**src/rtl/instr_sequencer.sv**
```systemverilog
// Program-counter / IR / step-counter front end for control_unit.
// Fetches from a synchronous ROM, counts execution steps and halts after LAST_ADDR.
module instr_sequencer #(
  parameter int IR_W      = 9,
  parameter int ADDR_W    = 5,
  parameter int LAST_ADDR = 31
) (
  input  logic              clock,
  input  logic              resetn,
  input  logic              run,
  input  logic              IRin,
  input  logic              done,
  input  logic              clear,
  input  logic [IR_W-1:0]   mem_data,
  output logic [ADDR_W-1:0] mem_addr,
  output logic [IR_W-1:0]   IR,
  output logic [1:0]        counter,
  output logic              busy,
  output logic              halted,
  output logic              stall_err
);

  typedef enum logic [1:0] {
    IDLE  = 2'b00,
    FETCH = 2'b01,
    EXEC  = 2'b10,
    HALT  = 2'b11
  } state_t;

  localparam logic [ADDR_W-1:0] LP_LAST = ADDR_W'(LAST_ADDR);

  state_t            r_state;
  logic [ADDR_W-1:0] r_pc;
  logic [IR_W-1:0]   r_ir;
  logic [1:0]        r_counter;
  logic              r_stall_err;

  state_t            w_state_nxt;
  logic [ADDR_W-1:0] w_pc_nxt;
  logic [IR_W-1:0]   w_ir_nxt;
  logic [1:0]        w_counter_nxt;
  logic              w_stall_set;

  always_ff @(posedge clock or negedge resetn) begin
    if (!resetn) begin
      r_state     <= IDLE;
      r_pc        <= '0;
      r_ir        <= '0;
      r_counter   <= 2'd0;
      r_stall_err <= 1'b0;
    end else begin
      r_state     <= w_state_nxt;
      r_pc        <= w_pc_nxt;
      r_ir        <= w_ir_nxt;
      r_counter   <= w_counter_nxt;
      r_stall_err <= r_stall_err | w_stall_set;
    end
  end

  always_comb begin
    w_state_nxt   = r_state;
    w_pc_nxt      = r_pc;
    w_ir_nxt      = r_ir;
    w_counter_nxt = r_counter;
    // A stalled step is flagged regardless of a simultaneous flush.
    w_stall_set   = (r_state == EXEC) && (r_counter == 2'd3) && !done;

    if (IRin && (r_state != IDLE)) begin
      w_ir_nxt = mem_data;
    end

    case (r_state)
      IDLE: begin
        w_counter_nxt = 2'd0;
        if (run) begin
          w_state_nxt = FETCH;
        end
      end
      FETCH: begin
        w_counter_nxt = 2'd0;
        w_state_nxt   = EXEC;
      end
      EXEC: begin
        if (done) begin
          w_counter_nxt = 2'd0;
          if (r_pc == LP_LAST) begin
            w_state_nxt = HALT;
          end else begin
            w_pc_nxt    = r_pc + ADDR_W'(1);
            w_state_nxt = run ? FETCH : IDLE;
          end
        end else if (r_counter != 2'd3) begin
          w_counter_nxt = r_counter + 2'd1;
        end
      end
      HALT: begin
        w_counter_nxt = 2'd0;
        if (!run) begin
          w_state_nxt = IDLE;
          w_pc_nxt    = '0;
        end
      end
      default: begin
        w_state_nxt   = IDLE;
        w_counter_nxt = 2'd0;
      end
    endcase

    // Flush overrides every other update in the same cycle.
    if (clear) begin
      w_state_nxt   = IDLE;
      w_counter_nxt = 2'd0;
      w_pc_nxt      = '0;
      w_ir_nxt      = '0;
    end
  end

  assign mem_addr  = r_pc;
  assign IR        = r_ir;
  assign counter   = r_counter;
  assign busy      = (r_state != IDLE);
  assign halted    = (r_state == HALT);
  assign stall_err = r_stall_err;

endmodule

```
**config.mk**
```make
export PLATFORM = ihp-sg13g2
export DESIGN_NAME = instr_sequencer
export DESIGN_NICKNAME = d
export VERILOG_FILES = /design/src/rtl/instr_sequencer.sv
export SDC_FILE = /design/constraint.sdc
export NUM_CORES = 1
export LEC_CHECK = 0
export BUFFER_PORTS_ARGS = -buffer_cell sg13g2_buf_2
export CAP_MARGIN = 20
export CORE_MARGIN = 20
export CORE_UTILIZATION = 30
export DETAILED_ROUTE_END_ITERATION = 10
export GPL_TIMING_DRIVEN = 0
export HOLD_SLACK_MARGIN = 0.08
export PLACE_DENSITY = 0.57
export SYNTH_ARGS = -nofsm -noshare
export SYNTH_HDL_FRONTEND = slang
export SYNTH_SLANG_ARGS = --single-unit
export TNS_END_PERCENT = 20
```
**constraint.sdc**
```tcl
create_clock -name clock -period 1.1 [get_ports clock]
set_input_delay 0.22 -clock clock [delete_from_list [all_inputs] [get_ports clock]]
set_output_delay 0.22 -clock clock [all_outputs]
set_load 0.01 [all_outputs]
```
==> key figures, run 1 <==
Global routing
  • Antenna violations before repair: 0
  • First-pass GRT wire length: 6012 um
  • GR Layer Usage Metal3: 7.192%
  • Global Route Metal4 Usage: 0%
  • Pin count of the biggest net entering global routing: 9
  • All-Layer GR Usage: 4.079%
  • Grt peak-use layer: Metal2
  • GR Util Metal2: 9.366%
  • Total gr overflow: 0
  • Vias in the first global route: 933

Die
  • Initial core utilization: 31.65%
  • Std cell rows: 19
  • Die area: 0.01330 mm^2
  • Core Region: 0.005378 mm^2
  • Tapcell Cnt: 0
  • Top Ports: 34
  • Die H: 115.3 um
  • Die Wd: 115.3 um

Detailed routing
  • Routed Wire Length: 3852 um
  • Routed Antenna Nets: 0
  • Drt initial violations: 45
  • DRC Markers: 0
  • Pre-Repair DR Iteration Count: 4
  • Average routed wire per standard cell: 24.69 um
  • DR vias: 929
  • Vias per cell: 5.955

Timing
  • Final max-slew violation count: 0
  • Achievable Freq: 1.008 GHz
  • Clk_skew: 4.466 ps
  • TNS Setup: 0 ps
  • RSZ-0062 raised after global routing: no
  • Final Hold Fails: 0
  • Slew Limit Headroom: 90.75%
  • Slew @ Worst Pin: 231.9 ps
  • Post-layout min period: 992.5 ps
  • Max-fanout violation count: 0
  • Final Setup Violations: 0
  • Fin crit share: 90.23%

CTS
  • CTS sink cnt: 19
  • CTS tree: built
  • Cts hold-fix bufs: 0
  • Worst skew pair latency: 180 ps
  • Clk slew on worst S/H paths: 40 ps
  • H-tree depth: 2
  • Max Root-Sink Buffers: 2
  • Root buf cell: buf_4
  • Cts bufs inserted: 5

Worst setup path
  • CP Data Required Time: 1160 ps
  • Worst-path fanout max: 5
  • Setup crit start kind: register
  • R2R cell count: 5
  • RR Startpoint: mem_addr[3]$_DFFE_PN0P_
  • R2R Path End: mem_addr[3]$_DFFE_PN0P_
  • Worst reg-to-reg setup slack: 110 ps
  • Critical path capture point type: register
  • Critical path class: register to register
  • Arr. time, crit path: 1050 ps

Hold path
  • Min-delay src: mem_data[1]
  • Type of the worst min-delay path: input pin to register
  • WHS Path Cells: 3
  • Hold Path End: IR[1]$_DFFE_PN0P_

Synth
  • Area share of the largest cell type after synthesis: 54.69%
  • Syn Area/Cell: 15.61 um^2
  • Syn_nets: 124
  • Yosys cell types: 17
  • Yosys warning total: 1
  • Synthesized area: 0.001702 mm^2
  • Sequential element share of the synthesized area: 54.69%
  • #FFs+latches synth: 19
  • Synth area leaders: dfrbpq_1, nand2_1, a21oi_1
  • Post-synth top area cell: dfrbpq_1
  • Gate Count Post-Synth: 109

Finish
  • Nets@finish: 172
  • Area of the multi-input gates: 716.7 um^2
  • Non-filler cells, final: 156
  • Sequential Area: 936.2 um^2
  • Ant diodes: 0
  • Fillers: 364
  • Layout Area Growth over Synthesis: 26.12%
  • Share of cells above drive strength 1: 27.56%
  • Most frequent cells in the layout: buf_2, nand2_1, dfrbpq_1
  • Most common cell after layout, fill and taps aside: buf_2

Pwr
  • Sequential Power Share: 68.4%
  • Gate power share: 8.5%
  • P_sw: 240.0 uW
  • VDD IR-drop max: 2.432 mV
  • P per Cell Area: 664.3 mW/mm^2
  • Clock power frac: 23.2%
  • LEAKAGE: 206.4 nW
  • Pint: 1.186 mW
  • Switch share: 16.84%

Placed design
  • Routability congestion estimate: 0.5311
  • Post-DP HPWL: 3006 um
  • PortBufs: 33
  • DP Cell Count: 149

Outcome
  • Status: completed

Job
  • Max-Cap Viols: 0
[synth_stat cells]
master and count:
nor2_1 7, buf_1 3, a221oi_1 3, nand4_1 2, and4_1 1, dfrbpq_1 19, and2_1 1, or2_1 2
nor3_1 3, a21oi_1 13, nand3_1 4, nor2b_1 4, nand2b_1 8, nor4_1 4, o21ai_1 8, inv_1 6
nand2_1 21
[kinds of logic after synthesis]
kind of cell	count (synthesis)	share of synthesized area [%]
and+or+nand+nor	57	28.36
buffers and inverters	9	3.198
DFF	19	54.69
AOI/OAI and AO/OA	24	13.75
[what timing repair did]
item,CTS,global route
setup endpoints to repair,1,13
setup buffers,1,0
pin swaps,1,2
resized for setup,0,4
[registers in the layout (all words and copies together), names as in the netlist]
signal,cells
r_state,2
counter,2
stall_err,1
IR,9
mem_addr,5
[critical path, stage by stage, from the launching register on]
cell and delay [ps]:
dfrbpq_1 220, nand4_1 190, o21ai_1 160, buf_2 120, a221oi_1 70, o21ai_1 100
[area by class of cell]
class                           count  share of cell area, %
Clock buffer                        5                  3.381
Multi-Input combinational cell     81                  33.39
Buffer                              3                  1.014
Timing Repair Buffer               41                  16.82
Clock inverter                      1                 0.2536
Sequential cell                    19                  43.62
Inverter                            6                  1.522
[how the worst max path moves through the flow]
stage / startpoint / to / depth (start not counted)
CTS: r_state[0]$_DFFE_PN0P_ / IR[3]$_DFFE_PN0P_ / 6
global route: mem_addr[3]$_DFFE_PN0P_ / mem_addr[3]$_DFFE_PN0P_ / 5
detailed placement: mem_addr[0]$_DFFE_PN0P_ / mem_addr[4]$_DFFE_PN0P_ / 4
floorplan: mem_addr[0]$_DFFE_PN0P_ / mem_addr[4]$_DFFE_PN0P_ / 4
global placement: mem_addr[0]$_DFFE_PN0P_ / mem_addr[4]$_DFFE_PN0P_ / 4
finish: mem_addr[3]$_DFFE_PN0P_ / mem_addr[3]$_DFFE_PN0P_ / 5
[power by group through the flow]
stage	clock, mW	combinational (mW)	sequential (mW)
global placement	0	0.113	0.985
CTS	0.342	0.122	0.974
finish	0.330	0.121	0.975
floorplan	0	0.0490	0.988
detailed placement	0	0.120	0.986
global route	0.363	0.135	0.976
[through the flow]
stage | total power [mW] | hold slack [ps] | cell area [um^2] | worst slack [ps] | utilization, %
after detailed placement | 1.106 | 294.7 | 2052 | 7.565 | 38.16
after floorplan | 1.037 | 281.4 | 1702 | 209.3 | -
after global placement | 1.097 | 286.1 | 2001 | 20.15 | 37.21
after CTS | 1.438 | 196.9 | 2139 | 25.95 | 39.78
final | 1.426 | 203.1 | 2146 | 107.5 | 39.91
after global routing | 1.474 | 202.2 | 2146 | 7.126 | 39.91
[layer usage]
metal / up-vias / wire [um] / part of all wire [%]
Metal1: 489 / - / -
Metal5: - / 1 / 0.026
Metal4: 2 / 44 / 1.1
Metal2: 427 / 1857 / 48
Metal3: 11 / 1948 / 51
(Power assumes the default switching activity.)
==> run 2, diff against run 1 <==
SETUP_SLACK_MARGIN = 0.4   (was not set)
==> run 2 against run 1 <==
Combinational power is 30% higher. Cell area is 13% higher. Via count grew 4.3%. Sequential share of layout area down 4.9 points. Sequential power hardly changed. Sequential cell count is the same. Largest cell class unchanged.
==> key figures, run 2 (synthesis gave the netlist of run 1 again) <==
Worst setup path
  • Critical path capture point type: register (unchanged)
  • Setup crit start kind: register (unchanged)
  • Worst-path fanout max: 3 (was 5)
  • R2R cell count: 5 (unchanged)
  • Arr. time, crit path: 970 ps (was 1050 ps)
  • Worst reg-to-reg setup slack: 190 ps (was 110 ps)
  • RR Startpoint: mem_addr[1]$_DFFE_PN0P_ (was mem_addr[3]$_DFFE_PN0P_)
  • Worst Setup SP: mem_addr[1]$_DFFE_PN0P_ (was mem_addr[3]$_DFFE_PN0P_)
  • Critical path class: register to register (unchanged)
  • Worst Setup EP: mem_addr[2]$_DFFE_PN0P_ (was mem_addr[3]$_DFFE_PN0P_)
  • CP Data Required Time: 1150 ps (was 1160 ps)
  • R2R Path End: mem_addr[2]$_DFFE_PN0P_ (was mem_addr[3]$_DFFE_PN0P_)

Detailed routing
  • Average routed wire per standard cell: 24.17 um (was 24.69 um)
  • DR vias: 969 (was 929)
  • Top layer in use: Metal4 (was Metal5)
  • Metal4 WL: 76 um (was 44 um)
  • Pre-Repair DR Iteration Count: 4 (unchanged)
  • Vias per cell: 5.537 (was 5.955)
  • Routed Antenna Nets: 0 (unchanged)
  • Drt initial violations: 51 (was 45)
  • Metal2 wire length: 2089 um (was 1857 um)
  • Metal3 wire length: 2063 um (was 1948 um)
  • Routed Wire Length: 4229 um (was 3852 um)
  • DRC Markers: 0 (unchanged)

Pwr
  • P_sw: 259.6 uW (was 240.0 uW)
  • Switch share: 17.47% (was 16.84%)
  • Sequential Power Share: 65.6% (was 68.4%)
  • Pwr Total: 1.486 mW (was 1.426 mW)
  • P per Cell Area: 611.3 mW/mm^2 (was 664.3 mW/mm^2)
  • Pint: 1.226 mW (was 1.186 mW)
  • Clock power frac: 23.8% (was 23.2%)
  • LEAKAGE: 195.1 nW (was 206.4 nW)
  • VDD IR-drop max: 5.199 mV (was 2.432 mV)
  • Gate power share: 10.6% (was 8.5%)

CTS
  • Root buf cell: buf_4 (unchanged)
  • H-tree depth: 2 (unchanged)
  • CTS sink cnt: 19 (unchanged)
  • Worst skew pair latency: 190 ps (was 180 ps)
  • Cts bufs inserted: 5 (unchanged)
  • Max Root-Sink Buffers: 2 (unchanged)
  • Clk slew on worst S/H paths: 40 ps (about the same)
  • Cts hold-fix bufs: 0 (unchanged)
  • CTS tree: built (unchanged)

Timing
  • Final setup margin: 186.8 ps (was 107.5 ps)
  • Slew Limit Headroom: 90.89% (was 90.75%)
  • RSZ-0062 raised after global routing: yes (was no)
  • Max-fanout violation count: 0 (unchanged)
  • Clk_skew: 6.102 ps (was 4.466 ps)
  • Fin crit share: 83.02% (was 90.23%)
  • Post-layout min period: 913.2 ps (was 992.5 ps)
  • Slew @ Worst Pin: 228.5 ps (was 231.9 ps)
  • Final Setup Violations: 0 (unchanged)
  • Final max-slew violation count: 0 (unchanged)
  • TNS Setup: 0 ps (unchanged)
  • Achievable Freq: 1.095 GHz (was 1.008 GHz)
  • Final Hold Fails: 0 (unchanged)

Global routing
  • Total gr overflow: 0 (unchanged)
  • Vias in the first global route: 996 (was 933)
  • Pin count of the biggest net entering global routing: 9 (unchanged)
  • All-Layer GR Usage: 4.299% (was 4.079%)
  • Antenna violations before repair: 0 (unchanged)
  • First-pass GRT wire length: 6321 um (was 6012 um)

Outcome
  • Status: completed (unchanged)

Finish
  • Share of cells above drive strength 1: 41.71% (was 27.56%)
  • Most common cell after layout, fill and taps aside: buf_2 (unchanged)
  • Utilization after layout: 45.21% (was 39.91%)
  • Layout Area Growth over Synthesis: 42.86% (was 26.12%)
  • Most frequent cells in the layout: buf_2, buf_1, dfrbpq_1, nand2_1, a21oi_2 (was buf_2, nand2_1, dfrbpq_1)
  • Non-filler cells, final: 175 (was 156)
  • Max reg flops: 9 (unchanged)
  • Nets@finish: 189 (was 172)
  • Ant diodes: 0 (unchanged)

Die
  • Tapcell Cnt: 0 (unchanged)
  • Die Wd: 115.3 um (unchanged)
  • Die H: 115.3 um (unchanged)
  • Top Ports: 34 (unchanged)
  • Core Region: 0.005378 mm^2 (unchanged)
  • Die area: 0.01330 mm^2 (unchanged)
  • Initial core utilization: 31.65% (unchanged)
  • Std cell rows: 19 (unchanged)

Placed design
  • Pre-CTS WS: 45.92 ps (was 7.565 ps)
  • Routability congestion estimate: 0.5436 (was 0.5311)
  • DP Cell Count: 149 (unchanged)
  • PortBufs: 33 (unchanged)
  • Post-DP HPWL: 3071 um (was 3006 um)

Hold path
  • Type of the worst min-delay path: input pin to register (unchanged)

Job
  • Max-Cap Viols: 0 (unchanged)
## run 2: cell count changes in the layout (fill, tap and decap cells not counted), sizes merged
cell / change
buf: +19
## run 2: worst max-delay path, cell delays in order (launching register included)
cell,delay (ps)
dfrbpq_2,200
nand4_1,140
o21ai_1,150
buf_2,120
a221oi_1,70
o21ai_1,100
## run 2: how the worst min path moves through the flow
| stage | slack, ps | to | startpoint | depth (start not counted) |
|---|---|---|---|---|
| after floorplan | 280 | counter[0]$_DFFE_PN0P_ | done | 1 |
| after global placement | 290 | IR[7]$_DFFE_PN0P_ | IR[7]$_DFFE_PN0P_ | 2 |
| after detailed placement | 290 | IR[7]$_DFFE_PN0P_ | IR[7]$_DFFE_PN0P_ | 2 |
| after CTS | 200 | IR[3]$_DFFE_PN0P_ | mem_data[3] | 3 |
| after global routing | 200 | IR[6]$_DFFE_PN0P_ | mem_data[6] | 3 |
| final | 210 | IR[3]$_DFFE_PN0P_ | mem_data[3] | 3 |
## run 2: power by group through the flow
| stage | combinational [mW] | sequential (mW) | clock, mW |
|---|---|---|---|
| floorplan | 0.0495 | 0.989 | 0 |
| global route | 0.171 | 0.976 | 0.399 |
| finish | 0.157 | 0.976 | 0.354 |
| global placement | 0.112 | 0.986 | 0 |
| detailed placement | 0.120 | 0.987 | 0 |
| CTS | 0.143 | 0.975 | 0.366 |
## run 2: cell type report
type | count | area (um^2)
buffer | 3 | 23.59
clock buffer | 7 | 87.09
clock inverter | 1 | 5.443
fill | 340 | 2947
inverter | 6 | 43.55
multi-input combinational | 81 | 802.0
sequential | 19 | 941.7
timing repair buffer | 58 | 528.0
## run 2: timing repair
item                                    4_1_cts  5_1_grt
endpoints found under the setup margin       37       46
pin swaps                                    17        8
setup buffers                                10        8
gates resized for setup                      25        7
## run 2: per-layer routing
| layer | global-route usage (%) | up-vias |
|---|---|---|
| Metal1 | - | 523 |
| Metal2 | 9.930 | 428 |
| Metal3 | 7.533 | 18 |
| Metal4 | 0 | 0 |
| Metal5 | 0 | - |
## run 2: through the flow
stage	hold slack [ps]	area (um^2)
2_1_floorplan	281.4	1715
3_3_place_gp	285.7	2014
3_5_place_dp	290.0	2065
4_1_cts	199.2	2328
5_1_grt	195.9	2431
6_report	205.4	2431
==> run 3, diff against run 2 <==
ABC_AREA = 1   (was not set)
PLACE_DENSITY = 0.59   (was 0.57)
clock period = 0.8 ns   (was 1.1 ns; I/O delays follow)
==> run 3 against run 2 <==
The run now ends with setup timing unresolved. Sequential cell count did not move. Synthesized cell count is 5.5% higher. Register-to-register slack worse by 350 ps. Clock power is 41% higher.
==> key figures, run 3 <==
Outcome
  • Status: complete, but fails checks (was completed)
  • Failing checks: setup timing

Global routing
  • All-Layer GR Usage: 4.401% (was 4.299%)
  • Pin count of the biggest net entering global routing: 9 (unchanged)
  • Total gr overflow: 0 (unchanged)
  • Antenna violations before repair: 0 (unchanged)
  • Vias in the first global route: 989 (was 996)
  • First-pass GRT wire length: 6206 um (was 6321 um)

Timing
  • Slew @ Worst Pin: 153.4 ps (was 228.5 ps)
  • Final Setup Violations: 19 (was 0)
  • Post-layout min period: 967.7 ps (was 913.2 ps)
  • RSZ-0062 raised after global routing: yes (unchanged)
  • TNS Setup: -2035 ps (was 0 ps)
  • Final setup margin: -167.7 ps (was 186.8 ps)
  • Final max-slew violation count: 0 (unchanged)
  • Max-fanout violation count: 0 (unchanged)
  • Achievable Freq: 1.033 GHz (was 1.095 GHz)
  • Final Hold Fails: 0 (unchanged)
  • Clk_skew: 9.029 ps (was 6.102 ps)
  • Fin crit share: 121.0% (was 83.02%)
  • Slew Limit Headroom: 93.88% (was 90.89%)

Worst setup path
  • Most frequent CP cell: nor2_2 (was o21ai_1)
  • Crit-path cells: inv_2 -> nor2_2 -> nand3_1 -> and2_2 -> buf_8 -> nor2b_2 -> nor2_2 -> a21oi_1 (was nand4_1 -> o21ai_1 -> buf_2 -> a221oi_1 -> o21ai_1)
  • Arr. time, crit path: 1050 ps (was 970 ps)
  • Worst reg-to-reg setup slack: -170 ps (was 190 ps)
  • Critical path capture point type: register (unchanged)
  • Worst-path fanout max: 7 (was 3)
  • Setup crit start kind: register (unchanged)
  • CP Data Required Time: 880 ps (was 1150 ps)
  • Critical path class: register to register (unchanged)
  • Crit path largest cell delay: 210 ps (was 200 ps)
  • CP max-delay cell: dfrbpq_2 (unchanged)

Finish
  • Nets@finish: 199 (was 189)
  • Share of cells above drive strength 1: 40.54% (was 41.71%)
  • Area of the multi-input gates: 653.2 um^2 (was 802.0 um^2)
  • Ant diodes: 0 (unchanged)
  • Layout Area Growth over Synthesis: 50.86% (was 42.86%)
  • Max reg flops: 9 (unchanged)
  • Fillers: 326 (was 340)
  • Utilization after layout: 47.54% (was 45.21%)
  • Most frequent cells in the layout: buf_2, nand2_1, inv_1, buf_1, buf_8 (was buf_2, buf_1, dfrbpq_1, nand2_1, a21oi_2)
  • Most common cell after layout, fill and taps aside: buf_2 (unchanged)
  • Sequential Area: 947.1 um^2 (was 941.7 um^2)

Synth
  • #FFs+latches synth: 19 (unchanged)
  • Prevailing post-synth register cell: dfrbpq_1 (unchanged)
  • Syn Area/Cell: 14.64 um^2 (was 15.61 um^2)
  • Gate Count Post-Synth: 115 (was 109)
  • Syn_nets: 130 (was 124)
  • Area share of the largest cell type after synthesis: 55.28% (was 54.69%)
  • Commonest cells in the netlist: nand2_1, dfrbpq_1, inv_1, nand3_1, nor2_1 (was nand2_1, dfrbpq_1, a21oi_1, nand2b_1, o21ai_1)
  • Synthesized area: 0.001684 mm^2 (was 0.001702 mm^2)
  • Count leader, synth: nand2_1 (unchanged)
  • Yosys warning total: 1 (unchanged)
  • Yosys cell types: 16 (was 17)
  • Sequential element share of the synthesized area: 55.28% (was 54.69%)
  • Synth area leaders: dfrbpq_1, nand2_1, nand3_1 (was dfrbpq_1, nand2_1, a21oi_1)
  • Post-synth top area cell: dfrbpq_1 (unchanged)

Detailed routing
  • Vias per cell: 5.270 (was 5.537)
  • DRC Markers: 0 (unchanged)
  • Pre-Repair DR Iteration Count: 4 (unchanged)
  • Routed Wire Length: 4220 um (was 4229 um)
  • Metal3 wire length: 1622 um (was 2063 um)
  • Metal4 WL: 79 um (was 76 um)
  • Average routed wire per standard cell: 22.81 um (was 24.17 um)
  • Routed Antenna Nets: 0 (unchanged)
  • DR vias: 975 (was 969)
  • Drt initial violations: 62 (was 51)
  • Metal2 wire length: 2518 um (was 2089 um)

Job
  • Max-Cap Viols: 0 (unchanged)

CTS
  • Worst skew pair latency: 190 ps (about the same)
  • CTS tree: built (unchanged)
  • H-tree depth: 2 (unchanged)
  • Clk slew on worst S/H paths: 50 ps (was 40 ps)
  • Root buf cell: buf_4 (unchanged)
  • Cts bufs inserted: 5 (unchanged)
  • CTS sink cnt: 19 (unchanged)
  • Max Root-Sink Buffers: 2 (unchanged)

Placed design
  • Post-DP HPWL: 2940 um (was 3071 um)
  • Routability congestion estimate: 0.4660 (was 0.5436)
  • PortBufs: 33 (unchanged)

Pwr
  • Gate power share: 31.2% (was 10.6%)
  • LEAKAGE: 192.4 nW (was 195.1 nW)
  • Switch share: 25.17% (was 17.47%)
  • Sequential Power Share: 52.7% (was 65.6%)
  • Clock power frac: 16.1% (was 23.8%)
  • P per Cell Area: 1221 mW/mm^2 (was 611.3 mW/mm^2)
  • P_sw: 780.4 uW (was 259.6 uW)
  • VDD IR-drop max: 5.913 mV (was 5.199 mV)
  • Pint: 2.320 mW (was 1.226 mW)

Die
  • Top Ports: 34 (unchanged)
  • Initial core utilization: 31.51% (was 31.65%)
  • Die H: 114.9 um (was 115.3 um)
  • Tapcell Cnt: 0 (unchanged)
  • Die area: 0.01321 mm^2 (was 0.01330 mm^2)
  • Core Region: 0.005343 mm^2 (was 0.005378 mm^2)
  • Std cell rows: 19 (unchanged)
  • Die Wd: 114.9 um (was 115.3 um)

Hold path
  • Type of the worst min-delay path: input pin to register (unchanged)
run 3: cell count changes after synthesis, sizes merged, moves of 2 or more:
cell    before  now
nor4         4    0
inv          6   20
nand2b       8    2
buf          3    1
nor2         7   10
nor3         3    5
nand3        4   11
a21oi       13    4
or2          2    0
nor2b        4    1
nand2       21   31
a221oi       3    0
run 3: power by group through the flow:
stage | sequential (mW) | combinational, mW | clock [mW]
finish | 1.63 | 0.968 | 0.498
global route | 1.65 | 1.06 | 0.546
detailed placement | 1.66 | 0.594 | 0
CTS | 1.63 | 0.882 | 0.510
floorplan | 1.67 | 0.300 | 0
global placement | 1.65 | 0.567 | 0
run 3: worst max-delay path: cells and delay by family (launching register included):
kind | cells | cell delay [ps]
DFF | 1 | 210
buffers and inverters | 2 | 120
AOI/OAI and AO/OA | 1 | 30
and+or+nand+nor | 5 | 500
run 3: what timing repair did:
action                                  in CTS  in global routing
pin swaps                                    9                  4
hold buffers                                 0                  0
setup buffers                               21                  3
endpoints found under the setup margin      57                 38
resized for setup                           27                 14
endpoints found under the hold margin        0                  0
run 3: final cells by class:
| class | instances | area share, % |
|---|---|---|
| flip-flops and latches | 19 | 37.29 |
| repair buffers | 62 | 27.93 |
| multi-input cells | 75 | 25.71 |
| inverters | 20 | 4.500 |
| clock buffers | 7 | 3.429 |
| plain buffers | 1 | 0.9286 |
| clock inverters | 1 | 0.2143 |
run 3: per-stage QoR:
step	setup WS, ps	power (mW)	cell area [um^2]	std cells	hold slack (ps)
final	-167.7	3.100	2540	185	128.4
after global routing	-223.6	3.251	2540	185	122.9
after CTS	-115.7	3.022	2433	182	124.8
after detailed placement	-232.3	2.257	2029	153	275.2
after global placement	-208.2	2.220	1992	148	275.0
after floorplan	-96.00	1.968	1693	115	257.0
run 3: logic make-up after synthesis:
family | count (synthesis) | synth area share [%]
compound gates | 13 | 7.004
buf+inv | 21 | 7.543
flops | 19 | 55.28
simple gates | 62 | 30.17
run 3: per-layer routing:
metal	global-route usage [%]	share of wire, %	vias up
Metal2	11.90	60	442
Metal5	0	0	-
Metal3	6.398	38	18
Metal4	0	1.9	0
Metal1	-	-	515
run 3: worst paths after layout:
kind | start | cells after the start | end
hold / removal | mem_data[3] | 3 | IR[3]$_DFFE_PN0P_
hold reg to reg | stall_err$_DFF_PN0_ | 1 | stall_err$_DFF_PN0_
max in group asynchronous | resetn | 3 | IR[8]$_DFFE_PN0P_
setup reg to reg | r_state[1]$_DFFE_PN0P_ | 8 | r_state[0]$_DFFE_PN0P_
min in group asynchronous | resetn | 2 | mem_addr[0]$_DFFE_PN0P_
setup / recovery | r_state[1]$_DFFE_PN0P_ | 8 | r_state[0]$_DFFE_PN0P_
